$ cat config.mk
export PLATFORM = ihp-sg13g2
export DESIGN_NAME = fpu_div_iter
export DESIGN_NICKNAME = d
export VERILOG_FILES = /design/src/rtl/fpu_div_iter.sv
export SDC_FILE = /design/constraint.sdc
export NUM_CORES = 1
export LEC_CHECK = 0
export BUFFER_PORTS_ARGS = -buffer_cell sg13g2_buf_2
export CORE_MARGIN = 20
export CORE_UTILIZATION = 50
export CTS_CLUSTER_SIZE = 5
export DETAILED_ROUTE_END_ITERATION = 12
export PLACE_DENSITY_LB_ADDON = 0.25
export SETUP_SLACK_MARGIN = 0.15
export SYNTH_ARGS = -nofsm -noshare
export SYNTH_HDL_FRONTEND = slang
export SYNTH_SLANG_ARGS = --single-unit
$ cat constraint.sdc
create_clock -name i_clk -period 4.4 [get_ports i_clk]
set_input_delay 1.1 -clock i_clk [delete_from_list [all_inputs] [get_ports i_clk]]
set_output_delay 1.1 -clock i_clk [all_outputs]
set_load 0.05 [all_outputs]
$ cat src/rtl/fpu_div_iter.sv
// fpu_div_iter: multi-cycle IEEE-754 single-precision divider.
// Uses restoring significand division, round-to-nearest-even and flush-to-zero.
module fpu_div_iter #(
    parameter int DIV_BITS = 26
) (
    input  logic        i_clk,
    input  logic        i_reset,
    input  logic        i_start,
    input  logic        i_flush,
    input  logic [31:0] i_rs1_f,
    input  logic [31:0] i_rs2_f,
    output logic        o_busy,
    output logic        o_valid,
    output logic [31:0] o_fpu_data,
    output logic [4:0]  o_fflags
);
    localparam int CW = $clog2(DIV_BITS);
    localparam logic [DIV_BITS-1:0] LOW_MASK = (DIV_BITS'(1) << (DIV_BITS - 25)) - DIV_BITS'(1);

    typedef enum logic [1:0] {IDLE, DIV, ROUND, DONE} state_t;
    state_t state, state_d;

    logic                sign, special;
    logic [7:0]          ea, eb;
    logic [23:0]         mb;
    logic [24:0]         rem, diff;
    logic [DIV_BITS-1:0] quo, qn;
    logic [CW-1:0]       cnt;
    logic [31:0]         sp_data_q;
    logic [4:0]          sp_flags_q;
    logic                ge;

    logic [7:0]  a_exp, b_exp;
    logic        a_zero, b_zero, a_inf, b_inf, a_nan, b_nan, nv, sp_any, sp_sign;
    logic [31:0] sp_data;
    logic [4:0]  sp_flags;

    logic               norm, guard, sticky, rnd, ovf, unf;
    logic [23:0]        mant;
    logic [24:0]        mant_r;
    logic [22:0]        frac;
    logic signed [9:0]  exp_r;
    logic [31:0]        res;
    logic [4:0]         flg;

    // Subnormal operands are treated as zero, so exponent 0 alone means zero.
    assign a_exp   = i_rs1_f[30:23];
    assign b_exp   = i_rs2_f[30:23];
    assign a_zero  = a_exp == 8'h00;
    assign b_zero  = b_exp == 8'h00;
    assign a_nan   = (&a_exp) & (|i_rs1_f[22:0]);
    assign b_nan   = (&b_exp) & (|i_rs2_f[22:0]);
    assign a_inf   = (&a_exp) & ~(|i_rs1_f[22:0]);
    assign b_inf   = (&b_exp) & ~(|i_rs2_f[22:0]);
    assign sp_sign = i_rs1_f[31] ^ i_rs2_f[31];
    assign nv      = a_nan | b_nan | (a_zero & b_zero) | (a_inf & b_inf);
    assign sp_any  = nv | a_inf | b_inf | a_zero | b_zero;
    assign sp_data = nv ? 32'h7FC0_0000 :
                     (a_inf | b_zero) ? {sp_sign, 8'hFF, 23'd0} : {sp_sign, 31'd0};
    assign sp_flags = nv ? 5'b10000 : (b_zero & ~a_inf) ? 5'b01000 : 5'b00000;

    assign ge   = rem >= {1'b0, mb};
    assign diff = ge ? rem - {1'b0, mb} : rem;

    // Quotient lies in [0.5, 2): a clear MSB means one extra left shift.
    assign norm   = quo[DIV_BITS-1];
    assign qn     = norm ? quo : quo << 1;
    assign mant   = qn[DIV_BITS-1 -: 24];
    assign guard  = qn[DIV_BITS-25];
    assign sticky = (|rem) | (|(qn & LOW_MASK));
    assign rnd    = guard & (sticky | mant[0]);
    assign mant_r = {1'b0, mant} + {24'd0, rnd};
    assign frac   = mant_r[24] ? mant_r[23:1] : mant_r[22:0];
    assign exp_r  = $signed({2'b00, ea} - {2'b00, eb} + 10'd127 - {9'd0, ~norm} + {9'd0, mant_r[24]});
    assign ovf    = exp_r >= 10'sd255;
    assign unf    = exp_r <= 10'sd0;
    assign res    = ovf ? {sign, 8'hFF, 23'd0} : unf ? {sign, 31'd0} : {sign, exp_r[7:0], frac};
    assign flg    = ovf ? 5'b00101 : unf ? 5'b00011 : {4'b0000, guard | sticky};

    assign o_busy = state != IDLE;

    always_comb begin
        state_d = state;
        case (state)
            IDLE:    if (i_start && !i_flush) state_d = sp_any ? ROUND : DIV;
            DIV:     state_d = i_flush ? IDLE : (cnt == CW'(DIV_BITS - 1)) ? ROUND : DIV;
            ROUND:   state_d = i_flush ? IDLE : DONE;
            default: state_d = IDLE;
        endcase
    end

    always_ff @(posedge i_clk or negedge i_reset) begin
        if (!i_reset) begin
            state      <= IDLE;
            sign       <= 1'b0;
            special    <= 1'b0;
            ea         <= '0;
            eb         <= '0;
            mb         <= '0;
            rem        <= '0;
            quo        <= '0;
            cnt        <= '0;
            sp_data_q  <= '0;
            sp_flags_q <= '0;
            o_valid    <= 1'b0;
            o_fpu_data <= '0;
            o_fflags   <= '0;
        end else begin
            state   <= state_d;
            o_valid <= (state == ROUND) && !i_flush;
            if (state == IDLE && i_start && !i_flush) begin
                sign       <= sp_sign;
                ea         <= a_exp;
                eb         <= b_exp;
                mb         <= {1'b1, i_rs2_f[22:0]};
                rem        <= {2'b01, i_rs1_f[22:0]};
                quo        <= '0;
                cnt        <= '0;
                special    <= sp_any;
                sp_data_q  <= sp_data;
                sp_flags_q <= sp_flags;
            end
            if (state == DIV) begin
                rem <= diff << 1;
                quo <= {quo[DIV_BITS-2:0], ge};
                cnt <= cnt + 1'b1;
            end
            if (state == ROUND && !i_flush) begin
                o_fpu_data <= special ? sp_data_q : res;
                o_fflags   <= special ? sp_flags_q : flg;
            end
        end
    end
endmodule

==> results of run 1 <==
-- through the flow --
stage,utilization (%),setup slack (ns)
global route,58.3,0.932
finish,58.3,1.21
CTS,58.3,1.30
detailed placement,53.7,1.27
global placement,53.7,1.45
floorplan,-,2.30
-- cells in the final DEF (no fill, tap or decap), types with 41 or more instances in the layout --
cell type / instances
mux2_1: 48
nand2_1: 162
nand3_1: 78
a21oi_1: 62
inv_1: 84
nand2b_1: 41
nor2_1: 69
buf_2: 107
buf_1: 91
dfrbpq_1: 142
o21ai_1: 154
xnor2_1: 43
-- sequential cells by signal, indices dropped and copies added, names as in the netlist --
signal      cells
eb              8
cnt             5
special         1
o_valid         1
quo            26
rem            25
ea              8
sp_flags_q      1
sp_data_q       3
state           2
mb             24
o_fflags        5
sign            1
o_fpu_data     32
-- critical path, stage by stage (launching register included) --
cell	delay [ns]
dfrbpq_1	0.23
buf_1	0.19
mux2_1	0.17
nand4_1	0.28
nor3_2	0.35
and3_1	0.26
a21oi_2	0.05
buf_1	0.16
nand2_1	0.10
a221oi_1	0.13
a221oi_1	0.36
buf_1	0.23
buf_1	0.18
buf_1	0.18
nand3_1	0.11
o21ai_1	0.09
-- cell type report --
cell class                 count  area share, %
clock inverter                14          0.386
clock buffer                  49           7.61
inverter                      70           1.93
timing repair buffer         198           8.25
multi-input combinational    915           46.6
sequential                   142           35.2
-- metal layers --
metal   routed length [µm]  part of all wire [%]
Metal2               18400                    50
Metal3               16800                    46
Metal4                1570                   4.3
Metal5                  50                  0.14
-- path summary, 6_finish.rpt --
path                            endpoint  cells after the start
min in group asynchronous         mb[21]                      1
hold reg to reg            o_fpu_data[9]                      2
hold / removal             o_fpu_data[9]                      2
max in group asynchronous          eb[3]                      5
setup reg to reg           o_fpu_data[7]                     15
setup / recovery           o_fpu_data[7]                     15
-- logic make-up (layout without fill, tap and decap cells) --
| group | count (synthesis) | in the layout |
|---|---|---|
| DFF | 142 | 142 |
| and+or+nand+nor | 526 | 526 |
| muxes | 51 | 51 |
| AOI/OAI and AO/OA | 280 | 280 |
| xor gates and xnor gates | 58 | 58 |
| buffers and inverters | 176 | 331 |
-- power groups by stage --
stage / combinational, mW / sequential (mW) / clock, mW
finish: 1.50 / 2.26 / 1.57
CTS: 1.48 / 2.25 / 1.58
global route: 1.65 / 2.28 / 1.64
floorplan: 1.30 / 2.14 / 0
global placement: 1.45 / 2.26 / 0
detailed placement: 1.46 / 2.26 / 0
==> flow_metrics.tcl, run 1 <==
set metrics [dict create \
    status "finished, violations left" \
    violations "fanout limit" \
    grt_overflow_total 0 \
    power_frac_comb_pct 28.1 \
    worstPathMaxFanout 8 \
    path_clk_slew_ns 0.03 \
    cap_violations 0 \
    cts_tree "done" \
    holdCritPathClass "flip-flop to flip-flop" \
    synth_compound_area_share_pct 15.9 \
    grt_most_used_layer "Metal2" \
    setup_tns_ns 0 \
    post_drt_wl_per_cell_um 26.5 \
    period_needed_ns 3.19 \
    synth_seq_cells 142 \
    required_ns 4.64 \
    synth_comb_area_leader "simple AND/OR/NAND/NOR gates" \
    endpoint_kind "flip-flop" \
    p_per_area_nw_per_um2 269 \
    totalWireLength_mm 36.8 \
    crit_start "quo[25]" \
    cts_setup_buffers 0 \
    metal2_usage_pct 22.8 \
    clock_sinks 142 \
    avgSynthCellArea_um2 14.2 \
    skew_ns 0.00628 \
    yosys-top-cells-area "dfrbpq_1 (40%), o21ai_1 (8.0%), nand2_1 (6.7%)" \
    vias 9106 \
    clk_latency_ns 0.37 \
    nets 1444 \
    syn2layout_area_growth_pct 12.7 \
    tightest_slew_ns 0.614 \
    p_sw_share_pct 29.6 \
    cts.repair.resized 0 \
    place_area_um2 18200 \
    track_usage_pct 9.43 \
    rsz0062_at_grt "false" \
    stdcell_area_um2 19800 \
    synth_warnings 1 \
    dr.pass1.iters 5 \
    netlist_area_um2 17500 \
    ioPinCount 107 \
    dp_cells 1325 \
    antenna_found_initial 0 \
    cts_buffer_depth 3 \
    core_area_um2 33900 \
    cts_max_level 5 \
    pwr-share-seq_pct 42.4 \
    drc 0 \
    grt_first_pass_wirelength_mm 57.4 \
    cp-start-kind "flip-flop" \
    total_power_mw 5.32 \
    post-route-period-util_pct 72.5 \
    synth_top_area_share_pct 39.7 \
    die_area_um2 51700 \
    synth_flop_cell "dfrbpq_1" \
    post-synth-top-count-cell "nand2_1" \
    start_util_pct 51.8 \
    yosys.area_share.simple_pct 26.5 \
    rrSetupSlack_ns 1.21 \
    num_rows 48 \
    via_per_inst 6.56 \
    grt_use_metal3_pct 15.4 \
    synth_common_cells "nand2_1 (162), o21ai_1 (154), dfrbpq_1 (142)" \
    grt_util_metal4_pct 0.256 \
    min-delay-start "o_fpu_data[9]" \
    nFillCells 1842 \
    root_buffer "buf_8" \
    setup_viol 0 \
    drtIter0Drc 575 \
    p_sw_mw 1.57 \
    io_buffers 106 \
    grt_max_degree 17 \
    timing.fmax_mhz 314 \
    synth_top_area_cell "dfrbpq_1" \
    synthMuxAreaShare_pct 5.41 \
    multi_input_area_um2 9220 \
    leakagePower_nw 997 \
    postRouteAntennaNets 0 \
    taps 0 \
    synth.distinct_cells 38 \
    synth_seq_area_share_pct 39.7 \
    netlist_instances 1233 \
    final_cells 1388 \
    critPathKind "flip-flop to flip-flop" \
    r2r-start "quo[25]" \
    die_w_um 227 \
    holdBufCountCts 0 \
    holdWs_ns 0.278 \
    ir_drop_v 0.00893 \
    grt_pass1_vias 9011 \
    cts_inserted_buffers 49 \
    gp_congestion 0.542 \
    hold_viol 0 \
    drv_slew 0 \
    hpwl_mm 28.8 \
    relSlewSlack_pct 75.5 \
    synthXorXnorAreaFrac_pct 4.80 \
    final-seq-area_um2 6960 \
    power.internal_mw 3.75 \
    drive_above_1_share_pct 12.0 \
    clockPowerShare_pct 29.5 \
    drv_fanout 1 \
    crit_arrival_ns 3.43 \
    die_y_um 227 \
    n_antenna_cell 0 \
    synth_nets 1301 \
]
Power figures use the tool's default switching activity.
==> run 2, diff against run 1 <==
clock period = 2.7 ns   (was 4.4 ns; I/O delays follow)
==> run 2 against run 1 <==
  * The run still ends with fanout limit unresolved
  * Combinational power grew 68%
  * Clock power grew 64%
  * Sequential cell count is the same
  * Sequential share of layout area shrank 0.46 points
  * First-iteration DRC count grew 9.7%
  * Global-route usage grew 0.096 points
  * Via count grew 1.2%
  * Largest cell class unchanged
  * Largest power group unchanged
==> flow_metrics.tcl, run 2 (synthesis results as in run 1) <==
set metrics [dict create \
    drv_fanout 1 \
    ir_drop_v 0.0103 \
    post-place-ws_ns 0.215 \
    dr.pass1.iters 4 \
    track_usage_pct 9.53 \
    p_per_area_nw_per_um2 437 \
    grt_pass1_vias 9124 \
    core_area_um2 33900 \
    post-route-period-util_pct 89.8 \
    postRouteAntennaNets 0 \
    holdBufCountCts 0 \
    drtIter0Drc 631 \
    path_clk_slew_ns 0.02 \
    violations "fanout limit" \
    rsz0062_at_grt "false" \
    via_per_inst 6.50 \
    regMostFlops "o_fpu_data" \
    endpoint_kind "flip-flop" \
    setup_ws_ns 0.276 \
    reg.largest.list "o_fpu_data: 32 flops, quo: 26 flops, rem: 25 flops" \
    largest_reg_flops 32 \
    drive_above_1_share_pct 12.9 \
    rrSetupSlack_ns 0.28 \
    vias 9218 \
    clk_latency_ns 0.37 \
    root_buffer "buf_8" \
    worstPathMaxFanout 8 \
    ioPinCount 107 \
    hold_viol 0 \
    required_ns 2.94 \
    drv_slew 0 \
    r2r-start "quo[25]" \
    syn2layout_area_growth_pct 14.2 \
    period_needed_ns 2.42 \
    start_util_pct 51.8 \
    die_w_um 227 \
    setup_tns_ns 0 \
    die_y_um 227 \
    layout_commonest_cell "nand2_1" \
    post_drt_wl_per_cell_um 26.1 \
    num_rows 48 \
    clock_sinks 142 \
    antenna_found_initial 0 \
    multi_input_area_um2 9230 \
    r2r-end "o_fpu_data[2]" \
    nets 1475 \
    crit_start "quo[25]" \
    die_area_um2 51700 \
    cp-start-kind "flip-flop" \
    io_buffers 106 \
    status "finished, violations left" \
    cap_violations 0 \
    setup_viol 0 \
    critPathKind "flip-flop to flip-flop" \
    grt_overflow_total 0 \
    drc 0 \
    final_cell_mix "nand2_1 (162), o21ai_1 (154), dfrbpq_1 (141), buf_2 (118), buf_1 (110)" \
    nFillCells 1846 \
    skew_ns 0.00802 \
    n_antenna_cell 0 \
    gp_congestion 0.539 \
    relSlewSlack_pct 82.6 \
    crit_arrival_ns 2.67 \
    cts_max_level 5 \
    grt_first_pass_wirelength_mm 58.3 \
    timing.fmax_mhz 412 \
    holdCritPathClass "flip-flop to flip-flop" \
    cts_inserted_buffers 49 \
    tightest_slew_ns 0.438 \
    endpoint "o_fpu_data[2]" \
    hpwl_mm 29.2 \
    taps 0 \
    final-seq-area_um2 6960 \
    rr_worst_depth 15 \
    totalWireLength_mm 37.1 \
    cts_tree "done" \
    cts_buffer_depth 3 \
    grt_max_degree 17 \
    min-delay-start "o_fpu_data[20]" \
    leakagePower_nw 978 \
]
==> run 2: layer usage <==
metal	GRT usage [%]	routed length (µm)	share of wire, %
Metal2	23.1	18600	50
Metal3	15.7	16900	46
Metal4	0.128	1540	4.2
Metal5	0	21	0.057
==> run 2: metrics by stage <==
stage	area, µm²	hold WS, ns	utilization [%]	std cells	power (mW)
floorplan	17500	0.260	-	1233	5.62
global placement	18300	0.275	54.1	1342	6.07
detailed placement	18300	0.275	54.1	1342	6.10
CTS	19900	0.283	58.7	1405	8.70
global route	20000	0.289	59.1	1419	9.19
finish	20000	0.279	59.1	1419	8.76
==> run 2: power breakdown <==
| part | switching (mW) | internal (mW) | total, mW |
|---|---|---|---|
| clock network | 0.795 | 1.77 | 2.57 |
| registers | 0.351 | 3.32 | 3.67 |
| logic | 1.46 | 1.06 | 2.52 |
| total | 2.60 | 6.16 | 8.76 |
==> run 2: worst min-delay path by stage <==
stage / end / slack (ns) / cells past startpoint
detailed placement: sign / 0.28 / 2
floorplan: sign / 0.26 / 2
global placement: sp_flags_q[3] / 0.28 / 2
finish: o_fpu_data[20] / 0.28 / 2
CTS: sign / 0.28 / 2
global route: sign / 0.29 / 2
==> run 2: what timing repair did <==
action / in CTS / in global routing
endpoints found under the hold margin: 0 / 0
setup buffers: 0 / 14
resized for setup: 0 / 10
endpoints found under the setup margin: 0 / 52
==> run 2: area by class of cell <==
class	instances	area share (%)
Multi-Input combinational cell	915	46.1
Sequential cell	142	34.7
Clock inverter	14	0.380
Clock buffer	49	7.51
Timing Repair Buffer	229	9.40
Inverter	70	1.90
==> run 2: worst max-delay path, stage by stage, from the launching register on <==
cell      delay (ns)
dfrbpq_1        0.25
buf_1           0.15
buf_1           0.14
nand3_1         0.09
o21ai_1         0.05
and4_1          0.23
and3_2          0.19
a21oi_2         0.04
buf_1           0.15
nand2_1         0.10
a221oi_1        0.14
a221oi_1        0.26
buf_2           0.18
buf_1           0.13
nand3_1         0.11
o21ai_1         0.09
==> run 3, diff against run 2 <==
clock period = 2.92 ns   (was 2.7 ns; I/O delays follow)
==> run 3 against run 2 <==
  * The run still ends with fanout limit unresolved
  * Core utilization fell by 0.43 points
  * Setup slack improved by 0.067 ns
  * Final cell count fell by 1.2%
  * Sequential power is 7.6% lower
  * Non-clock buffer count fell by 17
  * Via count is 0.72% lower
  * Clock power is 8.6% lower
  * Global-route usage about the same
  * Critical path type unchanged
  * Critical endpoint is now o_fpu_data[9]
  * Largest cell class unchanged
  * Highest routed layer is now Metal4
==> flow_metrics.tcl, run 3 (synthesis results as in run 1) <==
set metrics [dict create \
    rrSetupSlack_ns 0.34 \
    crit_family "compound AO/OA/AOI/OAI gates" \
    clk_latency_ns 0.37 \
    antenna_found_initial 0 \
    leakagePower_nw 989 \
    grt_overflow_total 0 \
    drt-metal2-wl_mm 18.9 \
    track_usage_pct 9.55 \
    timing.fmax_mhz 388 \
    syn2layout_area_growth_pct 13.4 \
    place_area_um2 18200 \
    clock_sinks 142 \
    grt_first_pass_wirelength_mm 58.2 \
    period_needed_ns 2.58 \
    drv_slew 0 \
    stdcell_area_um2 19900 \
    r2r-end "o_fpu_data[9]" \
    cts_buffer_depth 3 \
    violations "fanout limit" \
    relSlewSlack_pct 81.1 \
    skew_ns 0.00739 \
    metal3WireLength_mm 16.8 \
    final_cell_mix "nand2_1 (162), o21ai_1 (154), dfrbpq_1 (142), buf_2 (114), buf_1 (97)" \
    die_w_um 227 \
    layout_commonest_cell "nand2_1" \
    cp_num_buf_inv 4 \
    crit_top_cell "buf_1" \
    hold_viol 0 \
    rr_worst_depth 14 \
    taps 0 \
    grt_pass1_vias 9068 \
    n_antenna_cell 0 \
    cp_slowest_cell "dfrbpq_1" \
    min_to "sign" \
    cp-start-kind "flip-flop" \
    drv_fanout 1 \
    grt_max_degree 17 \
    postLayoutCoreUtil_pct 58.7 \
    gp_congestion 0.543 \
    post_drt_wl_per_cell_um 26.5 \
    crit_arrival_ns 2.82 \
    p_per_area_nw_per_um2 405 \
    drc 0 \
    dp_cells 1330 \
    rsz0062_at_grt "false" \
    holdBufCountCts 0 \
    required_ns 3.16 \
    routed.top_layer "Metal4" \
    dr.pass1.iters 4 \
    worstPathMaxFanout 8 \
    drtIter0Drc 581 \
    whs_path_depth 2 \
    cts_inserted_buffers 49 \
    vias 9152 \
    setup_viol 0 \
    tightest_slew_ns 0.473 \
    num_rows 48 \
    nets 1458 \
    largest_reg_flops 32 \
    setup_tns_ns 0 \
    critPathKind "flip-flop to flip-flop" \
    reg.largest.list "o_fpu_data: 32 flops, quo: 26 flops, rem: 25 flops" \
    io_buffers 106 \
    start_util_pct 51.8 \
    holdWs_ns 0.277 \
    min-delay-start "sign" \
    cts_max_level 5 \
    cts_tree "done" \
    r2r-start "quo[25]" \
    endpoint_kind "flip-flop" \
    holdCritPathClass "flip-flop to flip-flop" \
    postRouteAntennaNets 0 \
    cap_violations 0 \
    ir_drop_v 0.00626 \
    die_area_um2 51700 \
    hpwl_mm 29.3 \
    status "finished, violations left" \
    regMostFlops "o_fpu_data" \
    path_clk_slew_ns 0.02 \
    final_cells 1402 \
    worstPathCellList "buf_1 -> mux2_1 -> nand4_1 -> nor3_2 -> buf_1 -> a21oi_1 -> nor4_1 -> o21ai_1 -> a221oi_1 -> a221oi_1 -> buf_2 -> buf_1 -> nand3b_1 -> o21ai_1" \
    die_y_um 227 \
    via_per_inst 6.53 \
    core_area_um2 33900 \
    route.metal4.wl_mm 1.37 \
    max_stage_delay_ns 0.26 \
    ioPinCount 107 \
    drive_above_1_share_pct 12.5 \
    root_buffer "buf_8" \
    totalWireLength_mm 37.1 \
    post-route-period-util_pct 88.3 \
]
[run 3: cell types whose count changed in the layout (fill, tap and decap cells not counted)]
cell	change
buf_2	-4
a21o_2	-1
dfrbpq_2	-1
nor4_1	+1
dfrbpq_1	+1
and3_2	-1
and3_1	+1
nor4_2	-1
buf_1	-13
a21o_1	+1
[run 3: where the power goes]
| group | switching (mW) | internal [mW] |
|---|---|---|
| combinational | 1.34 | 0.967 |
| sequential | 0.322 | 3.07 |
| clock | 0.709 | 1.64 |
[run 3: through the flow]
stage,setup slack [ns],total power [mW]
floorplan,0.815,5.19
global placement,0.338,5.60
detailed placement,0.263,5.63
CTS,0.219,7.99
global route,0.189,8.43
finish,0.343,8.04
[run 3: layout make-up]
| type | count | area [µm²] |
|---|---|---|
| Fill cell | 1840 | 14000 |
| Inverter | 70 | 381 |
| Sequential cell | 142 | 6960 |
| Clock inverter | 14 | 76.2 |
| Clock buffer | 49 | 1500 |
| Multi-Input combinational cell | 915 | 9220 |
| Timing Repair Buffer | 212 | 1750 |
[run 3: worst register-to-register path, stage by stage (launching register included)]
cell and delay [ns]:
dfrbpq_1 0.26, buf_1 0.16, mux2_1 0.12, nand4_1 0.22, nor3_2 0.21, buf_1 0.20
a21oi_1 0.15, nor4_1 0.21, o21ai_1 0.12, a221oi_1 0.25, a221oi_1 0.14, buf_2 0.15
buf_1 0.14, nand3b_1 0.07, o21ai_1 0.05
[run 3: worst max path at each step]
stage / start / end / slack [ns] / cells after the start
CTS: rem[0] / rem[23] / 0.22 / 12
detailed placement: rem[0] / rem[23] / 0.26 / 12
finish: quo[25] / o_fpu_data[9] / 0.34 / 14
floorplan: quo[25] / o_fpu_data[10] / 0.82 / 16
global route: quo[25] / o_fpu_data[8] / 0.19 / 14
global placement: mb[0] / rem[23] / 0.34 / 12
[run 3: per-layer routing]
metal	vias up	GRT usage (%)
Metal4	0	0.0427
Metal5	-	0
Metal1	4698	-
Metal2	4234	23.6
Metal3	220	15.5
[run 3: repair_timing]
action / in CTS / in global routing
resized for setup: 0 / 0
endpoints found under the setup margin: 0 / 37
setup buffers: 0 / 9
endpoints found under the hold margin: 0 / 0
